[config.mk]
export PLATFORM = ihp-sg13g2
export DESIGN_NAME = ps2_scancode_decoder_flat
export DESIGN_NICKNAME = d
export VERILOG_FILES = /design/src/rtl/ps2_scancode_decoder_if.sv /design/src/rtl/ps2_scancode_decoder.sv /design/src/flat_wrapper.sv
export SDC_FILE = /design/constraint.sdc
export NUM_CORES = 1
export LEC_CHECK = 0
export BUFFER_PORTS_ARGS = -buffer_cell sg13g2_buf_2
export CORE_MARGIN = 17
export CORE_UTILIZATION = 60
export CTS_CLUSTER_SIZE = 8
export DETAILED_ROUTE_END_ITERATION = 16
export PLACE_DENSITY = 0.82
export SYNTH_ARGS = -nofsm -noshare
export SYNTH_HDL_FRONTEND = slang
export SYNTH_SLANG_ARGS = --single-unit
[constraint.sdc]
create_clock -name CLOCK_50 -period 5.6 [get_ports CLOCK_50]
set_input_delay 1.12 -clock CLOCK_50 [delete_from_list [all_inputs] [get_ports CLOCK_50]]
set_output_delay 1.12 -clock CLOCK_50 [all_outputs]
set_load 0.005 [all_outputs]
[src/rtl/ps2_scancode_decoder_if.sv]
// Byte-in / event-out bundle for the PS/2 scan-code decoder.
// The slave side is the decoder; the master side feeds bytes and drains events.
interface ps2_scancode_decoder_if #(
  parameter int unsigned FIFO_AW = 3
) ();
  logic [7:0]       rx_data;
  logic             rx_en;
  logic             ev_valid;
  logic             ev_ready;
  logic [7:0]       ev_code;
  logic             ev_ext;
  logic             ev_rel;
  logic [FIFO_AW:0] ev_count;
  logic             overflow;
  logic             ovf_clr;
  logic             mod_shift;
  logic             mod_ctrl;
  logic             mod_alt;

  modport master (
    output rx_data, rx_en, ev_ready, ovf_clr,
    input  ev_valid, ev_code, ev_ext, ev_rel, ev_count, overflow,
           mod_shift, mod_ctrl, mod_alt
  );

  modport slave (
    input  rx_data, rx_en, ev_ready, ovf_clr,
    output ev_valid, ev_code, ev_ext, ev_rel, ev_count, overflow,
           mod_shift, mod_ctrl, mod_alt
  );
endinterface

[src/rtl/ps2_scancode_decoder.sv]
// PS/2 scan-code set 2 decoder: turns the PS2_Controller byte stream into
// {ext, rel, code} key events queued in a first-word-fall-through FIFO.
module ps2_scancode_decoder #(
  parameter int unsigned FIFO_DEPTH = 8,
  parameter int unsigned FIFO_AW    = 3
) (
  input logic                   CLOCK_50,
  input logic                   reset,
  ps2_scancode_decoder_if.slave bus
);

  localparam int unsigned CW = FIFO_AW + 1;
  localparam int unsigned EW = 10;

  localparam logic [2:0] IDLE   = 3'd0;
  localparam logic [2:0] EXT    = 3'd1;
  localparam logic [2:0] BRK    = 3'd2;
  localparam logic [2:0] EXTBRK = 3'd3;
  localparam logic [2:0] PAUSE  = 3'd4;

  logic [2:0]         state_q, state_d;
  logic [2:0]         cnt_q, cnt_d;
  logic               shift_q, shift_d;
  logic               ctrl_q, ctrl_d;
  logic               alt_q, alt_d;
  logic               push_c;
  logic               push_ext_c;
  logic               push_rel_c;
  logic [7:0]         push_code_c;
  logic               pop_c;
  logic               full_c;
  logic               wr_c;
  logic [EW-1:0]      mem_q [FIFO_DEPTH];
  logic [FIFO_AW-1:0] wr_ptr_q, rd_ptr_q;
  logic [CW-1:0]      count_q;
  logic               ovf_q;

  // Parser: one transition per received byte, plus modifier tracking on each emitted event
  always_comb begin
    state_d     = state_q;
    cnt_d       = cnt_q;
    shift_d     = shift_q;
    ctrl_d      = ctrl_q;
    alt_d       = alt_q;
    push_c      = 1'b0;
    push_ext_c  = 1'b0;
    push_rel_c  = 1'b0;
    push_code_c = bus.rx_data;
    if (bus.rx_en) begin
      case (state_q)
        IDLE: begin
          case (bus.rx_data)
            8'hE0: state_d = EXT;
            8'hF0: state_d = BRK;
            8'hE1: begin
              state_d = PAUSE;
              cnt_d   = 3'd7;
            end
            8'hAA, 8'hFA, 8'hEE, 8'hFE, 8'h00, 8'hFF: state_d = IDLE;
            default: push_c = 1'b1;
          endcase
        end
        EXT: begin
          if (bus.rx_data == 8'hF0) begin
            state_d = EXTBRK;
          end else begin
            state_d    = IDLE;
            // E0 12 is the fake shift wrapped around PrtScr
            push_c     = (bus.rx_data != 8'hE0) && (bus.rx_data != 8'hE1) &&
                         (bus.rx_data != 8'h12);
            push_ext_c = 1'b1;
          end
        end
        BRK: begin
          state_d    = IDLE;
          push_c     = 1'b1;
          push_rel_c = 1'b1;
        end
        EXTBRK: begin
          state_d    = IDLE;
          push_c     = (bus.rx_data != 8'h12);
          push_ext_c = 1'b1;
          push_rel_c = 1'b1;
        end
        PAUSE: begin
          cnt_d = cnt_q - 3'd1;
          if (cnt_q == 3'd1) begin
            state_d     = IDLE;
            push_c      = 1'b1;
            push_code_c = 8'hE1;
          end
        end
        default: state_d = IDLE;
      endcase
    end
    if (push_c) begin
      if (!push_ext_c && (push_code_c == 8'h12 || push_code_c == 8'h59)) shift_d = !push_rel_c;
      if (push_code_c == 8'h14) ctrl_d = !push_rel_c;
      if (push_code_c == 8'h11) alt_d  = !push_rel_c;
    end
  end

  always_ff @(posedge CLOCK_50 or posedge reset) begin
    if (reset) begin
      state_q <= IDLE;
      cnt_q   <= 3'd0;
      shift_q <= 1'b0;
      ctrl_q  <= 1'b0;
      alt_q   <= 1'b0;
    end else begin
      state_q <= state_d;
      cnt_q   <= cnt_d;
      shift_q <= shift_d;
      ctrl_q  <= ctrl_d;
      alt_q   <= alt_d;
    end
  end

  // A full FIFO still accepts a push when the head leaves in the same cycle
  assign pop_c  = (count_q != CW'(0)) && bus.ev_ready;
  assign full_c = (count_q == CW'(FIFO_DEPTH));
  assign wr_c   = push_c && (!full_c || pop_c);

  always_ff @(posedge CLOCK_50 or posedge reset) begin
    if (reset) begin
      for (int i = 0; i < int'(FIFO_DEPTH); i++) mem_q[i] <= '0;
      wr_ptr_q <= '0;
      rd_ptr_q <= '0;
      count_q  <= '0;
      ovf_q    <= 1'b0;
    end else begin
      if (wr_c) begin
        mem_q[wr_ptr_q] <= {push_ext_c, push_rel_c, push_code_c};
        wr_ptr_q        <= wr_ptr_q + FIFO_AW'(1);
      end
      if (pop_c) rd_ptr_q <= rd_ptr_q + FIFO_AW'(1);
      if (wr_c && !pop_c)      count_q <= count_q + CW'(1);
      else if (!wr_c && pop_c) count_q <= count_q - CW'(1);
      if (push_c && full_c && !pop_c) ovf_q <= 1'b1;
      else if (bus.ovf_clr)           ovf_q <= 1'b0;
    end
  end

  assign bus.ev_valid  = (count_q != CW'(0));
  assign bus.ev_ext    = mem_q[rd_ptr_q][9];
  assign bus.ev_rel    = mem_q[rd_ptr_q][8];
  assign bus.ev_code   = mem_q[rd_ptr_q][7:0];
  assign bus.ev_count  = count_q;
  assign bus.overflow  = ovf_q;
  assign bus.mod_shift = shift_q;
  assign bus.mod_ctrl  = ctrl_q;
  assign bus.mod_alt   = alt_q;

endmodule

[src/flat_wrapper.sv]
// flat-port wrapper written by rule: the top's interface ports become plain ports
module ps2_scancode_decoder_flat 
#(
  parameter int unsigned FIFO_DEPTH = 8,
  parameter int unsigned FIFO_AW    = 3
)
  (CLOCK_50, reset, bus_rx_data, bus_rx_en, bus_ev_ready, bus_ovf_clr, bus_ev_valid, bus_ev_code, bus_ev_ext, bus_ev_rel, bus_ev_count, bus_overflow, bus_mod_shift, bus_mod_ctrl, bus_mod_alt);
  ps2_scancode_decoder_if #(.FIFO_AW(FIFO_AW)) bus_i ();
  input logic CLOCK_50;
  input logic reset;
  input wire logic [$bits(bus_i.rx_data)-1:0] bus_rx_data;
  input wire logic [$bits(bus_i.rx_en)-1:0] bus_rx_en;
  input wire logic [$bits(bus_i.ev_ready)-1:0] bus_ev_ready;
  input wire logic [$bits(bus_i.ovf_clr)-1:0] bus_ovf_clr;
  output wire logic [$bits(bus_i.ev_valid)-1:0] bus_ev_valid;
  output wire logic [$bits(bus_i.ev_code)-1:0] bus_ev_code;
  output wire logic [$bits(bus_i.ev_ext)-1:0] bus_ev_ext;
  output wire logic [$bits(bus_i.ev_rel)-1:0] bus_ev_rel;
  output wire logic [$bits(bus_i.ev_count)-1:0] bus_ev_count;
  output wire logic [$bits(bus_i.overflow)-1:0] bus_overflow;
  output wire logic [$bits(bus_i.mod_shift)-1:0] bus_mod_shift;
  output wire logic [$bits(bus_i.mod_ctrl)-1:0] bus_mod_ctrl;
  output wire logic [$bits(bus_i.mod_alt)-1:0] bus_mod_alt;
  assign bus_i.rx_data = bus_rx_data;
  assign bus_i.rx_en = bus_rx_en;
  assign bus_i.ev_ready = bus_ev_ready;
  assign bus_i.ovf_clr = bus_ovf_clr;
  assign bus_ev_valid = bus_i.ev_valid;
  assign bus_ev_code = bus_i.ev_code;
  assign bus_ev_ext = bus_i.ev_ext;
  assign bus_ev_rel = bus_i.ev_rel;
  assign bus_ev_count = bus_i.ev_count;
  assign bus_overflow = bus_i.overflow;
  assign bus_mod_shift = bus_i.mod_shift;
  assign bus_mod_ctrl = bus_i.mod_ctrl;
  assign bus_mod_alt = bus_i.mod_alt;
  ps2_scancode_decoder #(.FIFO_DEPTH(FIFO_DEPTH), .FIFO_AW(FIFO_AW)) u_core (.CLOCK_50(CLOCK_50), .reset(reset), .bus(bus_i));
endmodule
==> results of run 1 <==
cell type report:
type                            count  area share, %
Multi-Input combinational cell    244           38.9
Inverter                           10          0.560
Clock buffer                       17           4.03
Sequential cell                   100           50.4
Timing Repair Buffer               66           5.50
Clock inverter                     12          0.672
layer usage:
layer | GRT usage (%) | vias up | routed length [um]
Metal1 | - | 1606 | -
Metal2 | 21.0 | 1554 | 7810
Metal3 | 12.6 | 53 | 6810
Metal4 | 0.0713 | 0 | 299
Metal5 | 0 | - | 0
how the worst min path moves through the flow:
stage                   startpoint                   to  cells after the start  slack [ns]
6_report       u_core.bus.overflow  u_core.bus.overflow                      2        0.31
5_1_grt        u_core.bus.overflow  u_core.bus.overflow                      2        0.32
4_1_cts        u_core.bus.overflow  u_core.bus.overflow                      2        0.30
3_5_place_dp   u_core.bus.overflow  u_core.bus.overflow                      2        0.28
3_3_place_gp   u_core.bus.overflow  u_core.bus.overflow                      2        0.28
2_1_floorplan  u_core.bus.overflow  u_core.bus.overflow                      2        0.27
through the flow:
step	hold WS, ns	area (sq um)
2_1_floorplan	0.274	9300
3_3_place_gp	0.277	9270
3_5_place_dp	0.280	9270
4_1_cts	0.301	9720
5_1_grt	0.322	9720
6_report	0.309	9720
worst register-to-register path: stages (launching register included):
cell and delay, ns:
dfrbpq_1 0.24, inv_1 0.14, nand2_1 0.12, a21oi_1 0.09, a221oi_1 0.15, nor2_2 0.18
buf_1 0.18, nand4_1 0.34, buf_1 0.28, mux2_1 0.18
cells by family after synthesis:
logic type      Yosys count  share of synthesized area [%]
compound gates           19                           2.03
xor+xnor                  9                           1.40
buf+inv                  50                           6.75
flops                   100                           52.7
mux                     117                           27.1
simple gates             99                           10.0
power breakdown:
group          switching (W)  internal [W]
clock               0.000174      0.000222
combinational       0.000267      0.000481
sequential          0.000144       0.00138
total               0.000585       0.00208
placed cells by master (no fill, tap or decap):
cell / instances
buf_4: 1
nand4_1: 10
buf_1: 35
nor2_2: 3
or2_2: 1
nand3_1: 10
inv_1: 22
or2_1: 2
nor3_1: 4
buf_2: 31
mux4_1: 20
and4_2: 2
a221oi_1: 1
nor4_1: 5
and2_1: 10
o21ai_1: 11
and2_2: 1
nor2b_1: 6
xor2_1: 2
a21oi_1: 2
dfrbpq_1: 100
a21o_1: 1
nor2_1: 11
mux2_1: 96
a22oi_1: 4
and3_1: 2
mux2_2: 1
nand2_1: 16
nand3b_1: 4
and4_1: 1
or3_1: 1
buf_8: 16
nor2b_2: 1
nand2b_1: 9
xnor2_1: 7
registers in the layout (all words and copies together) (netlist names):
name and flops:
u_core.bus.mod_shift 1, u_core.bus.overflow 1, u_core.mem_q 80, u_core.cnt_q 3
u_core.bus.mod_alt 1, u_core.state_q 3, u_core.rd_ptr_q 3, u_core.bus.ev_count 4
u_core.wr_ptr_q 3, u_core.bus.mod_ctrl 1
==> metrics.md, run 1 <==
| Metric | Value |
|---|---|
| Final nets | `452` |
| CP max stage delay | `0.34 ns` |
| Setup TNS Final | `0 ns` |
| Core box area | `15000 sq um` |
| Synth Instances | `roughly 390` |
| Crit path from | `u_core.rd_ptr_q[0]` |
| Share of the synthesized area in the top cell type | `between 50 and 60%` |
| HPWL Detailed | `between 10000 and 15000 um` |
| Post-Place Worst Slack | `roughly 2.6 ns` |
| Cell Chain, Critical Path | `buf_1 -> buf_1 -> buf_1 -> mux4_1 -> mux2_1 -> buf_2` |
| Routed Antenna Nets | `0` |
| Clock root cell | `buf_4` |
| Drt wl/cell | `about 33 um` |
| 1st-pass router iterations | `4` |
| Max Clock Skew | `between 0.005 and 0.006 ns` |
| All-Layer GR Usage | `8.17%` |
| Post-synth top flop | `dfrbpq_1` |
| Worst Tran Pin Value | `~0.63 ns` |
| Cell taking the most area after synthesis | `dfrbpq_1` |
| Pwr Total | `0.00267 W` |
| DRT iter0 DRCs | `approximately 170` |
| Clock tree from TritonCTS | `built` |
| Fin. Hold Viols | `0` |
| Worst path bufs/invs | `4` |
| First-pass GRT wire length | `roughly 24000 um` |
| GRT Residual Overflow | `0` |
| Largest net degree at the start of global routing | `17` |
| Worst hold path class | `reg2reg` |
| Fmax | `between 300 and 400 MHz` |
| Max-slew violation count | `0` |
| Leak | `between 300 and 400 nW` |
| Die ar. | `approximately 25000 sq um` |
| Clk buf depth | `2` |
| Via count | `3213` |
| Chip width | `between 150 and 200 um` |
| Max-fanout violation count | `1` |
| Layout cell share with drive strength beyond 1 | `12.7%` |
| Non-Filler Instances | `449` |
| Initial core utilization | `between 60 and 70%` |
| # clock sinks | `100` |
| Top post-synthesis cells by count | `dfrbpq_1 (100), mux2_1 (96), buf_1 (21)` |
| WS Path Type | `reg2out` |
| Mapped Area | `9300 sq um` |
| Critical R2R Capture | `u_core.mem_q[14]` |
| DRC | `0` |
| Max Cap Viol | `0` |
| CP startpoint kind | `flop` |
| Top area cells in the synthesized netlist | `dfrbpq_1 (53%), mux2_1 (19%), mux4_1 (8.2%)` |
| Min Tclk post-route | `slightly above 3 ns` |
| Multi-input gate area | `roughly 3800 sq um` |
| Synth Register Bits | `100` |
| Cell family with most CP delay | `buffers and inverters` |
| CP most frequent cell | `buf_1` |
| Layout area overhead | `4.50%` |
| Status | `complete, but fails checks` |
| Mapped Nets | `slightly above 400` |
| Port Buf Inserts | `31` |
| Sequential element share of the synthesized area | `between 50% and 60%` |
| Post-CTS Setup Bufs | `0` |
| CP endpoint kind | `output port` |
| Syn avg cell area | `23.6 sq um` |
| Count of cell types in the netlist | `36` |
| Reg clk slew, reported paths | `0.04 ns` |
| Setup Viol. Count Final | `0` |
| Worst skew pair latency | `about 0.34 ns` |
| Worst vdd ir | `0.00290 V` |
| N_taps | `0` |
| Vias per cell | `approximately 7.2` |
| Most frequent cell after synthesis | `dfrbpq_1` |
| Flop2flop setup slack | `between 3 and 4 ns` |
| Number of diodes | `0` |
| Post-CTS Resized | `0` |
| RSZ-0062 raised after global routing | `no` |
| FF+latch area | `between 4000 and 5000 sq um` |
| CP max FO | `6` |
| R2R cell count | `9` |
| Final WL | `about 15000 um` |
| Fin crit share | `between 50% and 60%` |
| FP Rows | `32` |
| Vias in the first global route | `between 3000 and 4000` |
| Filler instances | `roughly 660` |
| Violated checks | `max-fanout violations` |
| Placed cells | `420` |
| Max_slew headroom | `about three quarters` |
| Synth Warn # | `1` |
| Slowest cell on the critical path | `buf_1` |
| CP endpoint | `bus_ev_code[7]` |
| Fin util | `64.9%` |
| Critical Path Stages | `6` |
| H-tree depth | `4` |
| WP data required | `between 4 and 5 ns` |
| Clock buffer count from CTS | `17` |
| Initial antenna violation count | `0` |
| Critical path data arrival time | `1.95 ns` |
| Final GP Congestion | `roughly 0.50` |
| Slack of the critical path | `roughly 2.5 ns` |
| Pwr Density | `between 200 and 300 nW/um^2` |
| # IOs | `32` |
| Hold_buf cts | `0` |
| Die height | `159 um` |
| R2r startpoint | `u_core.state_q[2]` |
No activity file was read; power rests on OpenSTA's default activity.
==> run 2, diff against run 1 <==
--- a/config.mk
+++ b/config.mk
@@ -7,10 +7,10 @@
 export LEC_CHECK = 0
 export BUFFER_PORTS_ARGS = -buffer_cell sg13g2_buf_2
 export CORE_MARGIN = 17
-export CORE_UTILIZATION = 60
+export CORE_UTILIZATION = 54
 export CTS_CLUSTER_SIZE = 8
 export DETAILED_ROUTE_END_ITERATION = 16
-export PLACE_DENSITY = 0.82
+export PLACE_DENSITY = 0.78
 export SYNTH_ARGS = -nofsm -noshare
 export SYNTH_HDL_FRONTEND = slang
 export SYNTH_SLANG_ARGS = --single-unit
==> constraint.sdc (replaced) <==
create_clock -name CLOCK_50 -period 2.77 [get_ports CLOCK_50]
set_input_delay 0.554 -clock CLOCK_50 [delete_from_list [all_inputs] [get_ports CLOCK_50]]
set_output_delay 0.554 -clock CLOCK_50 [all_outputs]
set_load 0.005 [all_outputs]
==> run 2 against run 1 <==
  * The run still ends with max-fanout violations unresolved
  * Non-clock buffer count is 2 higher
  * Core utilization is 6.8 points lower
  * Hold slack worse by 0.017 ns
  * Power is 100% higher
  * Worst setup slack worse by 1.9 ns
  * Register-to-register slack worse by 2.8 ns
  * Critical path depth is 2 lower
  * Global-route usage is 0.41 points lower
  * Combinational power is 100% higher
  * Cell area is 0.24% higher
  * Critical path type unchanged
==> metrics.md, run 2 (synthesis results as in run 1) <==
| Metric | Value |
|---|---|
| Clock buffer count from CTS | `17` |
| Die ar. | `roughly 27000 sq um` |
| Worst skew pair latency | `between 0.3 and 0.4 ns` |
| Worst Hold Launch | `u_core.bus.overflow` |
| GRT Residual Overflow | `0` |
| DRC | `0` |
| Final nets | `between 400 and 500` |
| Vias per cell | `slightly above 7` |
| N_taps | `0` |
| Number of diodes | `0` |
| HPWL Detailed | `approximately 11000 um` |
| Crit path from | `u_core.rd_ptr_q[0]` |
| Initial antenna violation count | `0` |
| Max_slew headroom | `83.0%` |
| Max-slew violation count | `0` |
| NetSw | `around 0.0012 W` |
| Reg clk slew, reported paths | `about 0.04 ns` |
| Drt wl/cell | `about 33 um` |
| Max Clock Skew | `0.00372 ns` |
| WP data required | `around 2.2 ns` |
| Max-fanout violation count | `1` |
| Hold_buf cts | `0` |
| First-pass GRT wire length | `23400 um` |
| Setup TNS Final | `0 ns` |
| Commonest non-fill, non-tap cell in the layout | `dfrbpq_1` |
| Port Buf Inserts | `31` |
| Filler instances | `approximately 820` |
| Post-CTS Resized | `0` |
| Top reg by flops | `u_core.mem_q` |
| CP startpoint kind | `flop` |
| Initial core utilization | `55.4%` |
| CP max FO | `8` |
| Placed cells | `approximately 420` |
| Sw frac | `between 20% and 30%` |
| Die height | `~170 um` |
| Non-Filler Instances | `approximately 450` |
| Fmax | `464 MHz` |
| R2r startpoint | `u_core.state_q[2]` |
| Layout area overhead | `4.76%` |
| DRT iter0 DRCs | `approximately 210` |
| 1st-pass router iterations | `4` |
| Flop pwr share | `between 50% and 60%` |
| Fin util | `approximately three fifths` |
| FP Rows | `34` |
| Post-CTS Setup Bufs | `0` |
| Worst Tran Pin Value | `0.426 ns` |
| Post-route cell area | `9750 sq um` |
| Clock root cell | `buf_4` |
| Routed Antenna Nets | `0` |
| WS Path Type | `reg2out` |
| Vias in the first global route | `approximately 3400` |
| Core box area | `approximately 17000 sq um` |
| Status | `complete, but fails checks` |
| Clock share of power | `around 15%` |
| Fin crit share | `between 70% and 80%` |
| Pwr Density | `554 nW/um^2` |
| Final GP Congestion | `roughly 0.50` |
| Max Cap Viol | `0` |
| Clock tree from TritonCTS | `built` |
| Clk buf depth | `2` |
| Worst vdd ir | `between 0.003 and 0.004 V` |
| Violated checks | `max-fanout violations` |
| Via count | `about 3200` |
| Chip width | `about 170 um` |
| # IOs | `32` |
| Layout cell share with drive strength beyond 1 | `a little over an eighth` |
| Commonest non-fill, non-tap cells in the layout | `dfrbpq_1 (100), mux2_1 (96), buf_1 (35)` |
| Critical path data arrival time | `about 1.6 ns` |
| Min Tclk post-route | `~2.2 ns` |
| Setup Viol. Count Final | `0` |
| RSZ-0062 raised after global routing | `no` |
| Internal Power | `roughly 0.0042 W` |
| Fin. Hold Viols | `0` |
| Final WL | `about 15000 um` |
| All-Layer GR Usage | `7.76%` |
| Post-DP Area | `9290 sq um` |
| Largest net degree at the start of global routing | `17` |
| # clock sinks | `100` |
| Worst hold path class | `reg2reg` |
| Leak | `around 500 nW` |
| Combinational power share | `around 28%` |
| CP endpoint kind | `output port` |
| Max FFs per register | `80` |
| H-tree depth | `4` |
[run 2: layout make-up]
class                   instances  area [sq um]  share of cell area, %
inverters                      10          54.4                  0.558
clock buffers                  17           392                   4.02
repair buffers                 68           559                   5.73
clock inverters                12          65.3                  0.670
multi-input cells             244          3780                   38.8
flip-flops and latches        100          4900                   50.3
[run 2: path summary, 6_finish.rpt]
check / end / slack, ns / cells after the start
worst max-delay path: bus_ev_code[4] / 0.61 / 4
worst max register to register: u_core.mem_q[20] / 0.79 / 9
worst min-delay path: u_core.bus.overflow / 0.29 / 2
min in group asynchronous: u_core.mem_q[34] / 0.57 / 2
worst min register to register: u_core.bus.overflow / 0.29 / 2
max in group asynchronous: u_core.mem_q[58] / 1.49 / 5
[run 2: metrics by stage]
step | total power (W) | hold WS (ns) | setup slack, ns
floorplan | 0.00426 | 0.274 | 0.286
global placement | 0.00457 | 0.281 | 0.434
detailed placement | 0.00462 | 0.286 | 0.357
CTS | 0.00542 | 0.298 | 0.593
global route | 0.00564 | 0.307 | 0.511
finish | 0.00540 | 0.292 | 0.614
[run 2: worst max-delay path: stages (launching register included)]
cell and delay [ns]:
dfrbpq_1 0.31, buf_1 0.40, mux4_1 0.33, mux2_1 0.14, buf_2 0.08
[run 2: per-layer routing]
metal,wire length [um],global-route usage [%]
Metal3,6670,12.4
Metal2,7890,19.2
Metal4,382,0.118
Metal5,7,0
[run 2: power by group through the flow]
| stage | registers (W) | clock network [W] | logic [W] |
|---|---|---|---|
| detailed placement | 0.00310 | 0 | 0.00152 |
| CTS | 0.00308 | 0.000817 | 0.00153 |
| floorplan | 0.00296 | 0 | 0.00130 |
| finish | 0.00308 | 0.000810 | 0.00151 |
| global route | 0.00313 | 0.000870 | 0.00164 |
| global placement | 0.00308 | 0 | 0.00149 |
==> run 3, diff against run 2 <==
--- a/config.mk
+++ b/config.mk
@@ -5,12 +5,13 @@
 export SDC_FILE = /design/constraint.sdc
 export NUM_CORES = 1
 export LEC_CHECK = 0
+export ABC_AREA = 1
 export BUFFER_PORTS_ARGS = -buffer_cell sg13g2_buf_2
 export CORE_MARGIN = 17
 export CORE_UTILIZATION = 54
 export CTS_CLUSTER_SIZE = 8
 export DETAILED_ROUTE_END_ITERATION = 16
-export PLACE_DENSITY = 0.78
+export PLACE_DENSITY = 0.77
 export SYNTH_ARGS = -nofsm -noshare
 export SYNTH_HDL_FRONTEND = slang
 export SYNTH_SLANG_ARGS = --single-unit
==> constraint.sdc (replaced) <==
create_clock -name CLOCK_50 -period 1.9 [get_ports CLOCK_50]
set_input_delay 0.38 -clock CLOCK_50 [delete_from_list [all_inputs] [get_ports CLOCK_50]]
set_output_delay 0.38 -clock CLOCK_50 [all_outputs]
set_load 0.005 [all_outputs]
==> run 3 against run 2 <==
  * Critical endpoint is now bus_ev_rel
  * Non-clock buffer count up 30
  * Register-to-register slack got worse by 0.56 ns
  * Core utilization increased by 3.7 points
  * Via count up 35%
  * Die area is 0.23% higher
  * Cell area grew 6.8%
  * Clock skew is 0.0010 ns higher
  * Worst setup slack got worse by 0.52 ns
  * Global-route usage rose by 1.6 points
  * Highest routed layer unchanged
  * Critical path depth is 3 higher
  * Combinational power rose by 52%
  * The run still ends with max-fanout violations unresolved
==> metrics.md, run 3 <==
| Metric | Value |
|---|---|
| # clock sinks | `100` |
| RSZ-0062 raised after global routing | `no` |
| Fin. Hold Viols | `0` |
| Leak | `465 nW` |
| Mapped Nets | `about 590` |
| All-Layer GR Usage | `under 10%` |
| Max-fanout violation count | `1` |
| Vias per cell | `around 6.4` |
| Worst vdd ir | `between 0.01 and 0.015 V` |
| Routed Antenna Nets | `0` |
| First-pass GRT wire length | `around 29000 um` |
| Drt wl/cell | `roughly 26 um` |
| Max Clock Skew | `approximately 0.0047 ns` |
| WS Path Type | `reg2out` |
| Die ar. | `27400 sq um` |
| Cell taking the most area after synthesis | `dfrbpq_1` |
| Fin crit share | `95.1%` |
| Initial antenna violation count | `0` |
| Metal2 Routed Length | `around 9000 um` |
| CP endpoint kind | `output port` |
| Final nets | `roughly 680` |
| Share of the synthesized area in the top cell type | `52.5%` |
| Max_slew headroom | `around 80%` |
| Mapped Area | `9330 sq um` |
| Vias in the first global route | `4456` |
| Number of diodes | `0` |
| Synth Instances | `~580` |
| Slowest cell on the critical path | `dfrbpq_1` |
| Status | `complete, but fails checks` |
| Top post-synthesis cells by count | `dfrbpq_1 (100), nand2_1 (76), nor2_1 (64)` |
| Violated checks | `max-fanout violations` |
| Most frequent cell after synthesis | `dfrbpq_1` |
| Sw frac | `a little over a quarter` |
| Reg clk slew, reported paths | `0.04 ns` |
| HPWL Detailed | `about 14000 um` |
| 1st-pass router iterations | `5` |
| Worst skew pair latency | `roughly 0.34 ns` |
| Slack of the critical path | `a little over 0.09 ns` |
| Synth Warn # | `1` |
| Worst Tran Pin Value | `approximately 0.45 ns` |
| Post-Place Worst Slack | `-0.0113 ns` |
| Commonest non-fill, non-tap cell in the layout | `dfrbpq_1` |
| GRT Residual Overflow | `0` |
| WP data required | `1.52 ns` |
| Internal Power | `approximately 0.0057 W` |
| Initial core utilization | `a little under three fifths` |
| WL Metal4 | `between 800 and 900 um` |
| Setup Viol. Count Final | `0` |
| Via count | `between 4000 and 5000` |
| Syn avg cell area | `approximately 16 sq um` |
| Flop pwr share | `a little under three fifths` |
| Commonest non-fill, non-tap cells in the layout | `dfrbpq_1 (100), nand2_1 (76), inv_1 (72)` |
| Flop2flop setup slack | `~0.23 ns` |
| Worst hold path class | `in2reg` |
| Filler instances | `about 860` |
| Post-synth top flop | `dfrbpq_1` |
| DRC | `0` |
| Final WL | `between 15000 and 20000 um` |
| Combinational power share | `29.3%` |
| Die height | `between 150 and 200 um` |
| Port Buf Inserts | `31` |
| Max Cap Viol | `0` |
| Max-slew violation count | `0` |
| Metal3 wire length | `between 7000 and 8000 um` |
| Chip width | `165 um` |
| Clock buffer count from CTS | `17` |
| Fin util | `about three fifths` |
| Worst path bufs/invs | `4` |
| Top reg by flops | `u_core.mem_q` |
| CP max stage delay | `0.20 ns` |
| CP max FO | `8` |
| Max FFs per register | `80` |
| Layout cell share with drive strength beyond 1 | `about 16%` |
| Clk buf depth | `2` |
| Hold_buf cts | `0` |
| H-tree depth | `4` |
| Largest net degree at the start of global routing | `17` |
| Layout area overhead | `11.5%` |
| Cell Chain, Critical Path | `inv_1 -> nor2_2 -> buf_1 -> buf_8 -> a221oi_1 -> a22oi_1 -> buf_2` |
| Setup TNS Final | `0 ns` |
| Core box area | `around 17000 sq um` |
| Critical path data arrival time | `between 1 and 1.5 ns` |
| Final GP Congestion | `between 0.5 and 0.6` |
| NetSw | `0.00214 W` |
| DRT iter0 DRCs | `~320` |
| Clock root cell | `buf_4` |
| Fmax | `~550 MHz` |
| Min Tclk post-route | `roughly 1.8 ns` |
| Synth Register Bits | `100` |
| N_taps | `0` |
| Clock tree from TritonCTS | `built` |
| Count of cell types in the netlist | `32` |
| Worst hold margin | `roughly 0.24 ns` |
| Sequential element share of the synthesized area | `52.5%` |
| Top area cells in the synthesized netlist | `dfrbpq_1 (53%), mux2_1 (6.2%), nand2_1 (5.9%)` |
| Pwr Density | `between 700 and 800 nW/um^2` |
| FP Rows | `34` |
| Clock share of power | `~15%` |
| CP startpoint kind | `flop` |
| Cell family with most CP delay | `buffers and inverters` |
| # IOs | `32` |
run 3: changes by cell type after synthesis, sizes merged, moves of 7 or more:
cell	before	now
nand2	16	88
mux2	97	32
mux4	20	0
a21oi	2	44
a22oi	4	16
inv	10	72
nand4	10	3
buf	40	26
o21ai	11	56
nand3	10	17
and2	11	2
nor2	14	72
a221oi	1	14
run 3: final timing paths:
check                                   start                     end  cells after the start
max                        u_core.rd_ptr_q[1]              bus_ev_rel                      7
min                               bus_ovf_clr     u_core.bus.overflow                      3
max reg2reg                 u_core.state_q[0]  u_core.bus.ev_count[3]                     16
min reg2reg                  u_core.mem_q[67]        u_core.mem_q[67]                      2
max in group asynchronous               reset        u_core.mem_q[76]                      5
min in group asynchronous               reset         u_core.mem_q[6]                      3
run 3: timing repair:
| item | 4_1_cts | 5_1_grt |
|---|---|---|
| setup endpoints to repair | 1 | 8 |
| setup buffers | 0 | 0 |
| gates resized for setup | 1 | 7 |
run 3: layout make-up:
class	instances	area (sq um)	share of cell area, %
clock buffers	17	392	3.77
inverters	72	417	4.01
multi-input cells	380	3730	35.8
flip-flops and latches	100	4900	47.1
clock inverters	12	65.3	0.628
repair buffers	98	905	8.70
run 3: power groups by stage:
stage	registers (W)	logic, W	clock network (W)
6_report	0.00438	0.00230	0.00119
5_1_grt	0.00443	0.00257	0.00128
4_1_cts	0.00437	0.00228	0.00120
3_5_place_dp	0.00440	0.00226	0
3_3_place_gp	0.00437	0.00219	0
2_1_floorplan	0.00428	0.00153	0
run 3: kinds of logic after synthesis:
kind of cell / Yosys count / synth area share [%]
AO/OA/AOI/OAI: 131 / 14.0
buffers and inverters: 98 / 7.66
multiplexers: 32 / 6.22
AND/OR/NAND/NOR: 207 / 18.1
flip-flops: 100 / 52.5
XOR/XNOR: 10 / 1.56
run 3: stage by stage:
| stage | std cells | instance area (sq um) | total power [W] |
|---|---|---|---|
| floorplan | 578 | 9330 | 0.00581 |
| global placement | 650 | 9920 | 0.00656 |
| detailed placement | 650 | 9920 | 0.00666 |
| CTS | 679 | 10400 | 0.00785 |
| global route | 679 | 10400 | 0.00829 |
| finish | 679 | 10400 | 0.00787 |
run 3: layer usage:
layer   vias up  GRT usage [%]  share of wire, %
Metal5        -              0             0.057
Metal4        2          0.152               4.6
Metal2     1999           24.1                52
Metal3      139           14.1                44
Metal1     2198              -                 -
run 3: worst register-to-register path: stages (launching register included):
cell      delay, ns
dfrbpq_1       0.22
inv_2          0.05
nor3_1         0.13
nand2_1        0.11
a21oi_1        0.11
nand2_2        0.07
nand2_2        0.04
nand3_1        0.14
buf_1          0.13
nor2_2         0.10
nor2_1         0.06
a21oi_1        0.12
nand2_1        0.10
nand2_1        0.05
nand2_1        0.05
nand3_1        0.04
nand2_1        0.05
